**config.mk**
```make
export PLATFORM = ihp-sg13g2
export DESIGN_NAME = fractal_sync_1d_local_ctrl
export DESIGN_NICKNAME = d
export VERILOG_FILES = /design/src/rtl/fractal_sync_1d_local_ctrl.sv
export SDC_FILE = /design/constraint.sdc
export NUM_CORES = 1
export LEC_CHECK = 0
export ABC_AREA = 1
export BUFFER_PORTS_ARGS = -buffer_cell sg13g2_buf_2
export CORE_AREA = 30 30 93 96
export DETAILED_ROUTE_END_ITERATION = 10
export DIE_AREA = 0 0 123 126
export GPL_ROUTABILITY_DRIVEN = 0
export HOLD_SLACK_MARGIN = 0.08
export PLACE_DENSITY = 0.61
export SYNTH_ARGS = -nofsm -noshare
export SYNTH_HDL_FRONTEND = slang
export SYNTH_SLANG_ARGS = --single-unit
```
**constraint.sdc**
```tcl
create_clock -name clk_i -period 1.2 [get_ports clk_i]
set_input_delay 0.18 -clock clk_i [delete_from_list [all_inputs] [get_ports clk_i]]
set_output_delay 0.18 -clock clk_i [all_outputs]
set_load 0.05 [all_outputs]
```
**src/rtl/fractal_sync_1d_local_ctrl.sv**
```systemverilog
// Per-port request/response controller around the 1D local barrier RF.
// Tracks waiting ports and issues a registered wake-up or error response.
module fractal_sync_1d_local_ctrl #(
    parameter int unsigned ID_WIDTH = 2,
    parameter int unsigned N_PORTS  = 2
) (
    input  logic                               clk_i,
    input  logic                               rst_i,
    input  logic [N_PORTS-1:0]                 req_valid_i,
    output logic [N_PORTS-1:0]                 req_ready_o,
    input  logic [N_PORTS-1:0][ID_WIDTH-1:0]   req_id_i,
    output logic [N_PORTS-1:0][ID_WIDTH-1:0]   rf_id_o,
    output logic [N_PORTS-1:0]                 rf_check_o,
    input  logic [N_PORTS-1:0]                 rf_present_i,
    input  logic [N_PORTS-1:0]                 rf_id_err_i,
    input  logic [N_PORTS-1:0]                 rf_bypass_i,
    input  logic [N_PORTS-1:0]                 rf_ignore_i,
    output logic [N_PORTS-1:0]                 resp_valid_o,
    input  logic [N_PORTS-1:0]                 resp_ready_i,
    output logic [N_PORTS-1:0][ID_WIDTH-1:0]   resp_id_o,
    output logic [N_PORTS-1:0]                 resp_err_o,
    output logic [$clog2(N_PORTS+1)-1:0]       n_waiting_o
);

    localparam int unsigned CNT_W = $clog2(N_PORTS + 1);

    typedef enum logic [1:0] {
        IDLE = 2'd0,
        WAIT = 2'd1,
        RESP = 2'd2
    } state_e;

    state_e                             state_q [N_PORTS];
    state_e                             state_d [N_PORTS];
    logic [N_PORTS-1:0][ID_WIDTH-1:0]   id_q, id_d;
    logic [N_PORTS-1:0]                 err_q, err_d;
    logic [CNT_W-1:0]                   n_waiting_q, n_waiting_d;

    logic [N_PORTS-1:0]                 accept;
    logic [N_PORTS-1:0]                 pres_hit;
    logic [N_PORTS-1:0]                 wake;
    // hit[i][k]: the present verdict on requester i completes waiter k
    logic [N_PORTS-1:0][N_PORTS-1:0]    hit;

    always_comb begin
        for (int i = 0; i < N_PORTS; i++) begin
            req_ready_o[i]  = (state_q[i] == IDLE);
            resp_valid_o[i] = (state_q[i] == RESP);
        end
    end

    assign accept      = req_valid_i & req_ready_o;
    assign rf_check_o  = accept;
    assign rf_id_o     = req_id_i;
    assign resp_id_o   = id_q;
    assign resp_err_o  = err_q;
    assign n_waiting_o = n_waiting_q;

    // Present only wakes waiters when no higher-priority verdict applies.
    assign pres_hit = accept & rf_present_i & ~rf_id_err_i & ~rf_bypass_i & ~rf_ignore_i;

    always_comb begin
        hit  = '0;
        wake = '0;
        for (int i = 0; i < N_PORTS; i++) begin
            for (int k = 0; k < N_PORTS; k++) begin
                hit[i][k] = pres_hit[i] && (state_q[k] == WAIT) &&
                            (id_q[k][ID_WIDTH-1:1] == req_id_i[i][ID_WIDTH-1:1]);
                wake[k]   = wake[k] | hit[i][k];
            end
        end
    end

    always_comb begin
        id_d  = id_q;
        err_d = err_q;
        for (int i = 0; i < N_PORTS; i++) begin
            state_d[i] = state_q[i];
            case (state_q[i])
                IDLE: begin
                    if (accept[i]) begin
                        id_d[i]  = req_id_i[i];
                        err_d[i] = 1'b0;
                        if (rf_id_err_i[i]) begin
                            state_d[i] = RESP;
                            err_d[i]   = 1'b1;
                        end else if (rf_bypass_i[i] || rf_ignore_i[i] || rf_present_i[i]) begin
                            state_d[i] = RESP;
                        end else begin
                            state_d[i] = WAIT;
                        end
                    end
                end
                WAIT: begin
                    if (wake[i]) begin
                        state_d[i] = RESP;
                    end
                end
                RESP: begin
                    if (resp_ready_i[i]) begin
                        state_d[i] = IDLE;
                    end
                end
                default: state_d[i] = IDLE;
            endcase
        end
    end

    // Counting the next state keeps n_waiting_o aligned with the visible states.
    always_comb begin
        n_waiting_d = '0;
        for (int i = 0; i < N_PORTS; i++) begin
            if (state_d[i] == WAIT) begin
                n_waiting_d = n_waiting_d + CNT_W'(1);
            end
        end
    end

    always_ff @(posedge clk_i) begin
        if (rst_i) begin
            for (int i = 0; i < N_PORTS; i++) begin
                state_q[i] <= IDLE;
            end
            id_q        <= '0;
            err_q       <= '0;
            n_waiting_q <= '0;
        end else begin
            for (int i = 0; i < N_PORTS; i++) begin
                state_q[i] <= state_d[i];
            end
            id_q        <= id_d;
            err_q       <= err_d;
            n_waiting_q <= n_waiting_d;
        end
    end

    // RF reported a registered partner that no waiting port matches.
    for (genvar gi = 0; gi < N_PORTS; gi++) begin : g_desync_chk
        a_present_has_waiter: assert property (
            @(posedge clk_i) disable iff (rst_i) pres_hit[gi] |-> (|hit[gi])
        );
    end

endmodule

```
Word-level counts from Yosys, hierarchy flattened:

Memories as Yosys holds them, arrays and structs flattened.
Cells that the tools add are included.

* memories: 1
* output and inout bits: 18
* flip-flop bits (word level): 8
* memory bits (writable): 4

Memories
* state_q: depth 2, bits a word 2, read ports 2, clocked after memory_dff 0, write ports 2, line 33 `state_e state_q [N_PORTS];`

* bitwise operators: 12
* add/subtract/negate cells: 1
* reductions and logical operators: 16
* equality and inequality tests: 10
* multiplexer cells: 21

Operator list (number)
* two-way mux 2 bit: 13
* case mux 2 bit (3 select lines): 2
* AND 2 bit: 5
* equality test 2 x 1 -> 1 bit, second input constant: 4
* logical AND 1 bit: 8
* two-way mux 1 bit: 6
* NOT 2 bit: 3
* equality test 1 bit: 4
* equality test 2 bit, second input constant: 2
* zero test 2 bit: 2
* logical OR 1 bit: 4
* OR 1 bit: 4
* AND reduction 2 bit: 2
* adder 1 x 1 -> 2 bit, second input constant: 1

Logic depth before layout (Yosys ltp):

An unclocked memory read counts as a cell.

* depth in word-level cells: 16
* depth in mapped cells: 9

Least setup slack after synthesis:

No wires, ideal clock.

* path type: reg-to-reg
* from: mem state_q[0][2] (netlist bit)
* to: reg n_waiting_q[0] (netlist: n_waiting_o[0])
* path buffers: 0
* setup slack: -14 ps
* data arrival time: 1094 ps
* data required time: 1080 ps
* stages on the path, launching flop included: 9
* cells stage by stage: dfrbpq_1 -> nor2_2 -> nand2_2 -> inv_1 -> nand2_1 -> nand2_2 -> inv_2 -> nand2_1 -> nor2b_1

RTL lines
* from (decl): line 33
* to (signal assigned): line 133 `n_waiting_q <= n_waiting_d;`
* to (decl): line 37 `logic [CNT_W-1:0] n_waiting_q, n_waiting_d;`

==> impl_metrics.tcl <==
set metrics [dict create \
    outcome "completed" \
    avgSynthCellArea_sq_um 13.6 \
    port_buffers 35 \
    cellLeakagePower_nw 154 \
    coreArea_sq_um 4010 \
    final_nets 155 \
    grt_pass1_wl_microns 4490 \
    antenna_found_initial 0 \
    synth-seq-area-share_pct 48.5 \
    fin_area_sq_um 1620 \
    drv_fanout 0 \
    row_count 17 \
    worst_ep_arrival_time_ns 0.81 \
    pwr_density_cell_nw_per_um2 544 \
    slew_viol_final 0 \
    first_global_vias 681 \
    holdBufCountCts 0 \
    synth_seq_cells 12 \
    min_period_ns 0.985 \
    totalWireLength_microns 2950 \
    grt_overflow_total 0 \
    pre_cts_slack_ns 0.241 \
    area_delta_synth_final_pct 33.4 \
    clock_sinks 12 \
    hpwl_microns 2680 \
    crit_type "reg2out" \
    dr.pass1.iters 2 \
    period_share_pct 82.1 \
    post_cts_resized 0 \
    crit_start "state_q[0][0]$_SDFF_PP0_" \
    io_pins 36 \
    start_util_pct 30.2 \
    rsz0062_at_grt "false" \
    ys_warn_count 1 \
    cp.required_ns 1.02 \
    die_x_microns 123 \
    setup_slack_ns 0.215 \
    worst_pin_slew_ns 0.126 \
    htree_levels 1 \
    hold_class "in2reg" \
    clockBufferDepth 2 \
    ctsRootBufferMaster "buf_2" \
    cts_buffers 3 \
    insertedDiodeCount 0 \
    drc 0 \
    clock_latency_ns 0.16 \
    final_cell_mix "buf_2, nor2_1, inv_1, dfrbpq_1, tiehi" \
    dpl.cell_count 132 \
    syn_area_sq_um 1210 \
    place_area_sq_um 1590 \
    cts_tree "done" \
    relSlewSlack_pct 95.0 \
    taps 0 \
    dieArea_sq_um 15500 \
    finalNonFillerCells 135 \
    syn_inst 89 \
    rr_startpoint "state_q[0][0]$_SDFF_PP0_" \
    critPathMaxFanout 7 \
    hold_ws_ns 0.154 \
    ant_nets 0 \
    critPathCaptureType "output pin" \
    routed_via_density 4.64 \
    drt_iter0_drc 15 \
    layout_commonest_cell "buf_2" \
    fmax_mhz 1010 \
    postCtsSetupRepairBufs 0 \
    hold_start "rst_i" \
    vias 627 \
    ir_drop_mv 2.80 \
    wire_per_inst_microns 21.9 \
    synth.distinct_cells 15 \
    setup_viol 0 \
    track_usage_pct 2.69 \
    drive_gt1_share_pct 37.8 \
    hold_viol 0 \
    critPathLaunchType "flip-flop" \
    grt_max_degree 9 \
    max-cap-violations 0 \
    die_h_microns 126 \
    fin_skew_ns 0.00225 \
    clk_pin_slew_ns 0.06 \
    finalSetupTns_ns 0 \
]
==> registers in the layout (all words and copies together), names as in the netlist <==
register and cells:
resp_id_o 4, resp_err_o 2, state_q 4, n_waiting_o 2
==> metal layers <==
layer	GRT usage [%]	part of all wire, %	wire, microns
Metal2	6.69	52	1540
Metal3	4.37	47	1400
Metal4	0	0.44	13
Metal5	0	0	0
==> worst max-delay path: stages, from the launching register on <==
cell      delay (ns)
dfrbpq_1        0.22
nor2_2          0.08
nand2_2         0.12
inv_2           0.07
buf_2           0.15
==> power by group <==
| group | switching (mW) | total [mW] | internal, mW |
|---|---|---|---|
| clock network | 0.0748 | 0.125 | 0.0500 |
| logic | 0.125 | 0.181 | 0.0559 |
| registers | 0.00922 | 0.574 | 0.565 |
| total | 0.209 | 0.880 | 0.671 |
==> cell type report <==
| type | count | area, sq um |
|---|---|---|
| Sequential cell | 12 | 588 |
| Inverter | 16 | 94.3 |
| Clock buffer | 3 | 27.2 |
| Fill cell | 268 | 2390 |
| Timing Repair Buffer | 36 | 325 |
| Tie cell | 12 | 87.1 |
| Multi-Input combinational cell | 56 | 495 |
==> per-stage QoR <==
step,total power [mW],utilization [%]
6_report,0.880,40.3
5_1_grt,0.918,40.3
4_1_cts,0.893,40.3
3_5_place_dp,0.769,39.6
3_3_place_gp,0.767,39.6
2_1_floorplan,0.702,-
==> logic make-up (layout without fill, tap and decap cells) <==
group / Yosys count / in the layout / synth area share (%)
AO/OA/AOI/OAI: 17 / 17 / 12.7
flip-flops: 12 / 12 / 48.5
other: 1 / 12 / 0.599
AND/OR/NAND/NOR: 37 / 37 / 25.7
XOR/XNOR: 2 / 2 / 2.40
buffers and inverters: 20 / 55 / 10.0
==> synth_stat cells (all sizes together) <==
library cell,number,area share [%]
a21oi,11,8.2
buf,4,2.4
dfrbpq,12,49
inv,16,7.6
nand2,15,11
nand2b,1,0.75
nand3,2,1.5
nor2,16,10
nor2b,3,2.2
o21ai,6,4.5
tiehi,1,0.60
xor2,2,2.4
==> final timing paths <==
| kind | to | slack (ns) | depth (start not counted) |
|---|---|---|---|
| worst min-delay path | state_q[0][3]$_SDFF_PP0_ | 0.15 | 2 |
| worst min register to register | resp_err_o[1]$_SDFFE_PP0P_ | 0.29 | 2 |
| worst max-delay path | rf_check_o[0] | 0.21 | 4 |
| worst max register to register | n_waiting_o[0]$_SDFF_PP0_ | 0.24 | 9 |
No activity file was read; power rests on OpenSTA's default activity.
